<file path="src/rtl/param_adder_accumulator.sv">
// -----------------------------------------------------------------------------
// param_adder_accumulator
//
// Button-driven adder/accumulator. An operand is loaded from the switches.
// Add and subtract presses fold the operand into a wide accumulator. Each
// press can either wrap or saturate. A sticky flag records any carry or
// borrow, and a counter tracks executed add/sub operations. A registered
// byte mux feeds the seven-segment driver.
//
// Ports
//   MCLK       in   system clock, rising edge
//   rst_n      in   asynchronous active-low reset
//   sw         in   [DATA_W]  operand value, captured when load executes
//   btn_clear  in   raw button: acc, count, ovf <- 0
//   btn_load   in   raw button: operand <- sw
//   btn_add    in   raw button: acc <- acc + operand
//   btn_sub    in   raw button: acc <- acc - operand
//   mux_sel    in   [3]  display source select
//   acc        out  [ACC_W]  accumulator
//   operand    out  [DATA_W] operand register
//   count      out  [CNT_W]  executed add/sub operations (wraps)
//   ovf        out  sticky overflow/underflow flag
//   disp       out  [8]  registered display byte
// -----------------------------------------------------------------------------
module param_adder_accumulator #(
  parameter int DATA_W   = 8,
  parameter int ACC_W    = 16,
  parameter int CNT_W    = 8,
  parameter int SATURATE = 0
) (
  input  logic              MCLK,
  input  logic              rst_n,
  input  logic [DATA_W-1:0] sw,
  input  logic              btn_clear,
  input  logic              btn_load,
  input  logic              btn_add,
  input  logic              btn_sub,
  input  logic [2:0]        mux_sel,
  output logic [ACC_W-1:0]  acc,
  output logic [DATA_W-1:0] operand,
  output logic [CNT_W-1:0]  count,
  output logic              ovf,
  output logic [7:0]        disp
);

  typedef enum logic [2:0] {
    OP_NONE,
    OP_CLEAR,
    OP_LOAD,
    OP_SUB,
    OP_ADD
  } op_e;

  // Bit positions inside the button vectors.
  localparam int B_CLEAR = 0;
  localparam int B_LOAD  = 1;
  localparam int B_SUB   = 2;
  localparam int B_ADD   = 3;

  logic [3:0] btn_raw;
  logic [3:0] sync1_q, sync1_d;
  logic [3:0] sync2_q, sync2_d;
  logic [3:0] edge_q,  edge_d;
  logic [3:0] pulse;

  logic [ACC_W-1:0]  acc_q, acc_d;
  logic [DATA_W-1:0] operand_q, operand_d;
  logic [CNT_W-1:0]  count_q, count_d;
  logic              ovf_q, ovf_d;
  logic [7:0]        disp_q, disp_d;

  op_e              op;
  logic [ACC_W:0]   operand_ext;
  logic [ACC_W:0]   sum;
  logic [ACC_W:0]   diff;
  logic             carry;
  logic             borrow;

  assign btn_raw = {btn_add, btn_sub, btn_load, btn_clear};

  // Two synchroniser stages, then a third flop that holds the previous level.
  // A press gives one pulse on the cycle where the synchronised level first
  // reads high.
  always_comb begin
    sync1_d = btn_raw;
    sync2_d = sync1_q;
    edge_d  = sync2_q;
  end

  assign pulse = sync2_q & ~edge_q;

  // Only one operation runs per cycle. Lower-priority pulses in the same
  // cycle are dropped.
  always_comb begin
    op = OP_NONE;
    if      (pulse[B_CLEAR]) op = OP_CLEAR;
    else if (pulse[B_LOAD])  op = OP_LOAD;
    else if (pulse[B_SUB])   op = OP_SUB;
    else if (pulse[B_ADD])   op = OP_ADD;
  end

  // One extra bit on the left captures the carry out, or the borrow as a
  // negative result. Both operands are below 2^ACC_W, so that top bit is
  // exact.
  assign operand_ext = (ACC_W+1)'(operand_q);
  assign sum         = {1'b0, acc_q} + operand_ext;
  assign diff        = {1'b0, acc_q} - operand_ext;
  assign carry       = sum[ACC_W];
  assign borrow      = diff[ACC_W];

  // NOTE: every output of a combinational block gets a default first, so no
  // path through the if/case tree can leave a value unassigned and infer a
  // latch.
  always_comb begin
    acc_d     = acc_q;
    operand_d = operand_q;
    count_d   = count_q;
    ovf_d     = ovf_q;
    unique case (op)
      OP_CLEAR: begin
        acc_d   = '0;
        count_d = '0;
        ovf_d   = 1'b0;
      end
      OP_LOAD: operand_d = sw;
      OP_ADD: begin
        acc_d   = (SATURATE != 0 && carry) ? '1 : sum[ACC_W-1:0];
        ovf_d   = ovf_q | carry;
        count_d = count_q + CNT_W'(1);
      end
      OP_SUB: begin
        acc_d   = (SATURATE != 0 && borrow) ? '0 : diff[ACC_W-1:0];
        ovf_d   = ovf_q | borrow;
        count_d = count_q + CNT_W'(1);
      end
      default: ;
    endcase
  end

  // The display shows registered state, so it trails acc, operand and count
  // by one cycle.
  always_comb begin
    disp_d = 8'h00;
    if (mux_sel == 3'd6) begin
      disp_d = 8'(operand_q);
    end else if (mux_sel == 3'd7) begin
      disp_d = count_q[7:0];
    end else begin
      for (int k = 0; k < ACC_W / 8; k++) begin
        if (mux_sel == 3'(k)) disp_d = acc_q[8*k +: 8];
      end
    end
  end

  // NOTE: state registers use non-blocking assignments. All flops then
  // sample their inputs from the same pre-edge values, whatever order the
  // simulator runs the statements in.
  always_ff @(posedge MCLK or negedge rst_n) begin
    if (!rst_n) begin
      sync1_q   <= '0;
      sync2_q   <= '0;
      edge_q    <= '0;
      acc_q     <= '0;
      operand_q <= '0;
      count_q   <= '0;
      ovf_q     <= 1'b0;
      disp_q    <= '0;
    end else begin
      sync1_q   <= sync1_d;
      sync2_q   <= sync2_d;
      edge_q    <= edge_d;
      acc_q     <= acc_d;
      operand_q <= operand_d;
      count_q   <= count_d;
      ovf_q     <= ovf_d;
      disp_q    <= disp_d;
    end
  end

  assign acc     = acc_q;
  assign operand = operand_q;
  assign count   = count_q;
  assign ovf     = ovf_q;
  assign disp    = disp_q;

endmodule

</file>
<file path="config.mk">
export PLATFORM = asap7
export DESIGN_NAME = param_adder_accumulator
export DESIGN_NICKNAME = d
export VERILOG_FILES = /design/src/rtl/param_adder_accumulator.sv
export SDC_FILE = /design/constraint.sdc
export NUM_CORES = 1
export LEC_CHECK = 0
export BUFFER_PORTS_ARGS = -buffer_cell BUFx2_ASAP7_75t_R
export CAP_MARGIN = 20
export CORE_MARGIN = 2.5
export CORE_UTILIZATION = 52
export CORNER = WC
export DETAILED_ROUTE_END_ITERATION = 8
export GPL_ROUTABILITY_DRIVEN = 0
export PLACE_DENSITY = 0.79
export SYNTH_ARGS = -nofsm -noshare
export SYNTH_HDL_FRONTEND = slang
export SYNTH_SLANG_ARGS = --single-unit
</file>
<file path="constraint.sdc">
# times in ps, capacitances in fF
create_clock -name MCLK -period 510 [get_ports MCLK]
set_input_delay 102 -clock MCLK [delete_from_list [all_inputs] [get_ports MCLK]]
set_output_delay 102 -clock MCLK [all_outputs]
set_load 2 [all_outputs]
</file>
# After elaboration in Yosys (flattened, before gate mapping)
# Index checks and enable logic that the tools add are counted.
# word_totals
reg_bits,53
out_inout_bits,41
word_cells,37
in_bits,17
# classes
n_mux,11
reduce_logical,4
bitwise,4
add_sub_neg,3
n_eq_ne,7
# op_table
cell,count
$pmux W16 S3,1
$mux W8,4
$add A16 B8 Y17,1
$sub A16 B8 Y17,1
$pmux W8 S2,1
$mux W3,4
$eq A3 B3 Y1 const B,3
$add A8 B1 Y8 const B,1
$eq A3 B1 Y1 const B,2
$eq A3 B2 Y1 const B,2
$and A4 B4 Y4,1
$not A4 Y4,1
$logic_not A3 Y1,1
$pmux W1 S3,1
$reduce_bool A3 Y1,1
$or A1 B1 Y1,2
$reduce_bool A2 Y1,1
$reduce_or A2 Y1,1

# Depth between registers and ports, before layout
# logic_depth
ltp_word,9
depth_mapped,10
depth_no_buf,9

# Least setup slack after synthesis
# OpenSTA, ideal clock, no wires.
# synth_timing
path_kind,register to register
from,register operand_q[1] (netlist: operand[1])
to,register acc_q[14] (netlist: acc[14])
arrival_time_ps,564.4
required_time_ps,498.0
stages_incl_launch_ff,11
setup_ps,12.0
period_less_slack_ps,576.4
setup_slack_ps,-66.4
cell_sequence,DFFASRHQNx1 > INVx1 > FAx1 > MAJx2 > MAJx2 > OA211x2 > BUFx3 > OR3x1 > AO21x1 > AO211x2 > OA21x2
# synth_via
elab_chain_cells,2
word_cells_on_any_way,3
# synth_lines
element,line_no,rtl
start: declaration,67,"logic [DATA_W-1:0] operand_q, operand_d;"
start signal: assignment,173,operand_q <= operand_d;
$sub A16 B8 Y17 / $add A16 B8 Y17 (equally long branches),"107, 106",
$pmux W16 S3 (*),119,unique case (op)
end signal: assignment,163,acc_q <= '0;
end signal: assignment,172,acc_q <= acc_d;
end: declaration,66,"logic [ACC_W-1:0] acc_q, acc_d;"
# Every way passes the cells marked *; elsewhere a longest branch is shown, timed or not.
# A chain may end at the register's enable or synchronous reset.

# Worst setup path in the final report
# layout_timing
from,register acc_q[1] (netlist: acc[1])
to,register ovf_q (netlist: ovf)
# layout_via
elab_chain_cells,3
word_cells_on_any_way,5
# layout_lines
element,line_no,rtl
$sub A16 B8 Y17 / $add A16 B8 Y17 (equally long branches),"107, 106",
"$or A1 B1 Y1, on equally long branches","133, 128",
$pmux W1 S3 (*),119,
end signal: assignment,175,ovf_q <= ovf_d;
end: declaration,69,"logic ovf_q, ovf_d;"
# Marks and branches as above.

==> flow_metrics.py <==
metrics = {
    "run_status": {
        "status": "finished with violations",
        "violations": "setup timing",
    },
    "pwr": {
        "pwr-share-seq": 0.290,
        "p_switching_w": 0.000159,
        "comb_power_share": 0.584,
        "p_per_area_mw_per_mm2": 6320,
        "irDropWorstVdd_v": 0.00360,
        "leakagePower_nw": 608,
        "p_int_w": 0.000232,
        "power_frac_clock": 0.126,
        "p_sw_frac": 0.406,
    },
    "clock_network": {
        "root_buffer": "BUFx2",
        "path_clk_slew_ps": 79,
        "clock-sinks": 53,
        "cts_htree_levels": 2,
        "clk_path_buf_depth": 2,
        "numCtsBuffers": 5,
        "cts_tree": "done",
        "clk_latency_ps": 91,
    },
    "cells_and_area": {
        "multi_input_area_sq_um": 26.5,
        "final_area_sq_um": 62.0,
        "layout-drive-gt1-share": 0.428,
        "final_cell_mix": "BUFx2, DFFASRHQNx1, TIEHIx1, INVx1, AO21x1",
        "diodes": 0,
        "final_nets": 534,
        "area_growth_pct": 23.4,
        "utilization": 0.672,
        "final_common_cell": "BUFx2",
        "fill_cells": 509,
        "seq_area_sq_um": 20.1,
    },
    "routing": {
        "route.m4.wl_microns": 159,
        "drc": 0,
        "drt_wl_total_mm": 1.19,
        "vias": 3991,
        "first_iter_violations": 118,
        "wl_m2_microns": 426,
        "post_drt_wl_per_cell_microns": 2.04,
        "dr.pass1.iters": 4,
        "antenna_left": 0,
        "route.m3.wl_microns": 585,
        "highest_layer": "M5",
        "viasPerCell": 6.81,
    },
    "synthesis": {
        "ys_ff_latch": 53,
        "ys_types": 40,
        "syn-cell-area_sq_um": 50.3,
        "synth_seq_area_share": 0.400,
        "synth_area_leaders": "DFFASRHQNx1, AO21x1, INVx1, OA21x2, OR3x1",
        "yosys_warnings": 1,
        "syn_area_per_cell_sq_um": 0.137,
        "syn_inst": 366,
        "yosys.area.top_type": "DFFASRHQNx1",
        "synth_top_area_share": 0.400,
    },
    "worst_setup_path": {
        "cp-start-kind": "flip-flop",
        "regToRegSetupSlack_ps": -7,
        "endpoint_kind": "flip-flop",
        "cp.arrival_ps": 586,
        "path_class": "reg -> reg",
        "r2r_cells": 9,
        "worst-path-max-fanout": 7,
        "regToRegEndpoint": "ovf$_DFFE_PN0P_",
        "reg2reg_from": "acc[1]$_DFFE_PN0P_",
        "worstPathRequired_ps": 578,
    },
    "placement": {
        "dp_hpwl_microns": 958,
        "io_buffers": 57,
        "place_ws_ps": 0.487,
        "place_area_sq_um": 60.2,
    },
    "die": {
        "die_h_microns": 14.8,
        "row_count": 35,
        "start_util": 0.544,
        "dieArea_sq_um": 220,
        "die_width_microns": 14.8,
        "io_pins": 58,
        "core-area_sq_um": 92.4,
    },
    "global_route": {
        "grt_overflow": 0,
        "grt_pass1_vias": 3595,
        "grt_pass1_wl_mm": 1.86,
        "grt_usage": 0.0633,
        "grt_max_degree": 30,
    },
    "sta": {
        "min_period_ps": 517,
        "setup_viol": 3,
        "maxSlewHeadroom": 0.396,
        "finalMaxSlewViolations": 0,
        "tightest_slew_ps": 193,
        "fin_crit_sh": 1.01,
        "rsz0062_at_grt": "yes",
        "fin_ws_ps": -7.47,
        "hold_violations": 0,
        "fmax_mhz": 1930,
        "skew_ps": 12.3,
    },
    "worst_hold_path": {
        "hold_depth": 2,
        "hp-class": "in -> reg",
        "hold_end": "sync1_q[3]$_DFF_PN0_",
        "hold_path_startpoint": "btn_add",
    },
    "flow_run": {
        "max_cap_violations": 0,
    },
}
-- routing by layer --
layer / track usage / vias to the layer above
M7: 0 / -
M6: 0 / 0
M5: 0.0101 / 0
M4: 0.0287 / 31
M3: 0.129 / 284
M2: 0.138 / 2179
M1: - / 1497
-- stage by stage --
| step | hold WS (ps) | setup TNS (ps) | total power (W) | std cells |
|---|---|---|---|---|
| global route | 10.3 | -123 | 0.000406 | 586 |
| detailed placement | 68.0 | 0 | 0.000338 | 565 |
| global placement | 67.5 | 0 | 0.000334 | 565 |
| finish | 21.9 | -16.1 | 0.000392 | 586 |
| CTS | 19.7 | -9.16 | 0.000388 | 582 |
| floorplan | 67.2 | -69.5 | 0.000284 | 418 |
-- worst max path at each step --
stage | slack (ps) | to | cells past startpoint | start
final | -7 | ovf$_DFFE_PN0P_ | 9 | acc[1]$_DFFE_PN0P_
after global routing | -23 | ovf$_DFFE_PN0P_ | 9 | operand[0]$_DFFE_PN0P_
after CTS | -5 | ovf$_DFFE_PN0P_ | 9 | acc[1]$_DFFE_PN0P_
after detailed placement | 0.5 | acc[11]$_DFFE_PN0P_ | 8 | operand[0]$_DFFE_PN0P_
after global placement | 5 | acc[11]$_DFFE_PN0P_ | 8 | operand[0]$_DFFE_PN0P_
after floorplan | -25 | acc[14]$_DFFE_PN0P_ | 10 | acc[1]$_DFFE_PN0P_
-- sequential cells by signal (all words and copies together) (netlist names) --
name and flops:
count 8, acc 16, edge_q 4, operand 8, sync1_q 4, edge_d 4, ovf 1, disp 8
-- critical path, cell delays in order (launching register included) --
cell and delay [ps]:
DFFASRHQNx1 131, INVx2 31, FAx1 42, MAJx2 51, MAJx2 43, OA211x2 65, OR4x1 63, INVx1 15
AO21x1 22, AO22x1 31
-- cell usage after synthesis, drive strengths merged --
cell       instances
OR5                2
AO211              2
MAJ               11
AOI22              1
OR4                5
AO221             11
OA211              8
AO22               5
OA31               1
NAND2             19
AND5               1
FA                 2
OAI22              1
AND4               3
INV               55
OA22               4
AO222              1
OA33               2
OA21              22
NOR3               3
XOR2               9
OAI21              1
OR2               13
AOI21              2
AND3              21
XNOR2              9
BUF               15
AND2              21
AOI221             1
DFFASRHQN         53
AO21              27
OA222              2
OR3               24
NOR2               8
TIEHI              1
-- cells by family (layout without fill, tap and decap cells) --
group | after synthesis | in the layout | share of synthesized area
AO/OA/AOI/OAI | 91 | 91 | 0.214
XOR/XNOR | 18 | 18 | 0.0586
adder cells (fa/ha/maj) | 13 | 13 | 0.0368
buffers and inverters | 70 | 168 | 0.0728
flip-flops | 53 | 53 | 0.400
other | 1 | 53 | 0.000870
AND/OR/NAND/NOR | 120 | 120 | 0.218
-- final cells by class --
class                   instances  share of cell area
tie cells                      53              0.0374
well taps                      70              0.0329
flip-flops and latches         53               0.324
repair buffers                105               0.126
clock buffers                   6             0.00917
multi-input cells             242               0.427
clock inverters                 2             0.00329
inverters                      55              0.0402
-- repair_timing --
item / 4_1_cts / 5_1_grt
setup buffers: 5 / 4
resized for setup: 1 / 3
endpoints found under the hold margin: 4 / 0
cloned: 0 / 0
setup endpoints to repair: 6 / 11
hold buffers: 4 / 0
pin swaps: 7 / 10
-- power groups by stage --
stage	logic (W)	registers (W)	clock network (W)
6_report	0.000229	0.000114	0.0000494
5_1_grt	0.000238	0.000115	0.0000527
4_1_cts	0.000224	0.000114	0.0000497
3_5_place_dp	0.000222	0.000116	0
3_3_place_gp	0.000219	0.000116	0
2_1_floorplan	0.000165	0.000119	0
(Power assumes the default switching activity.)
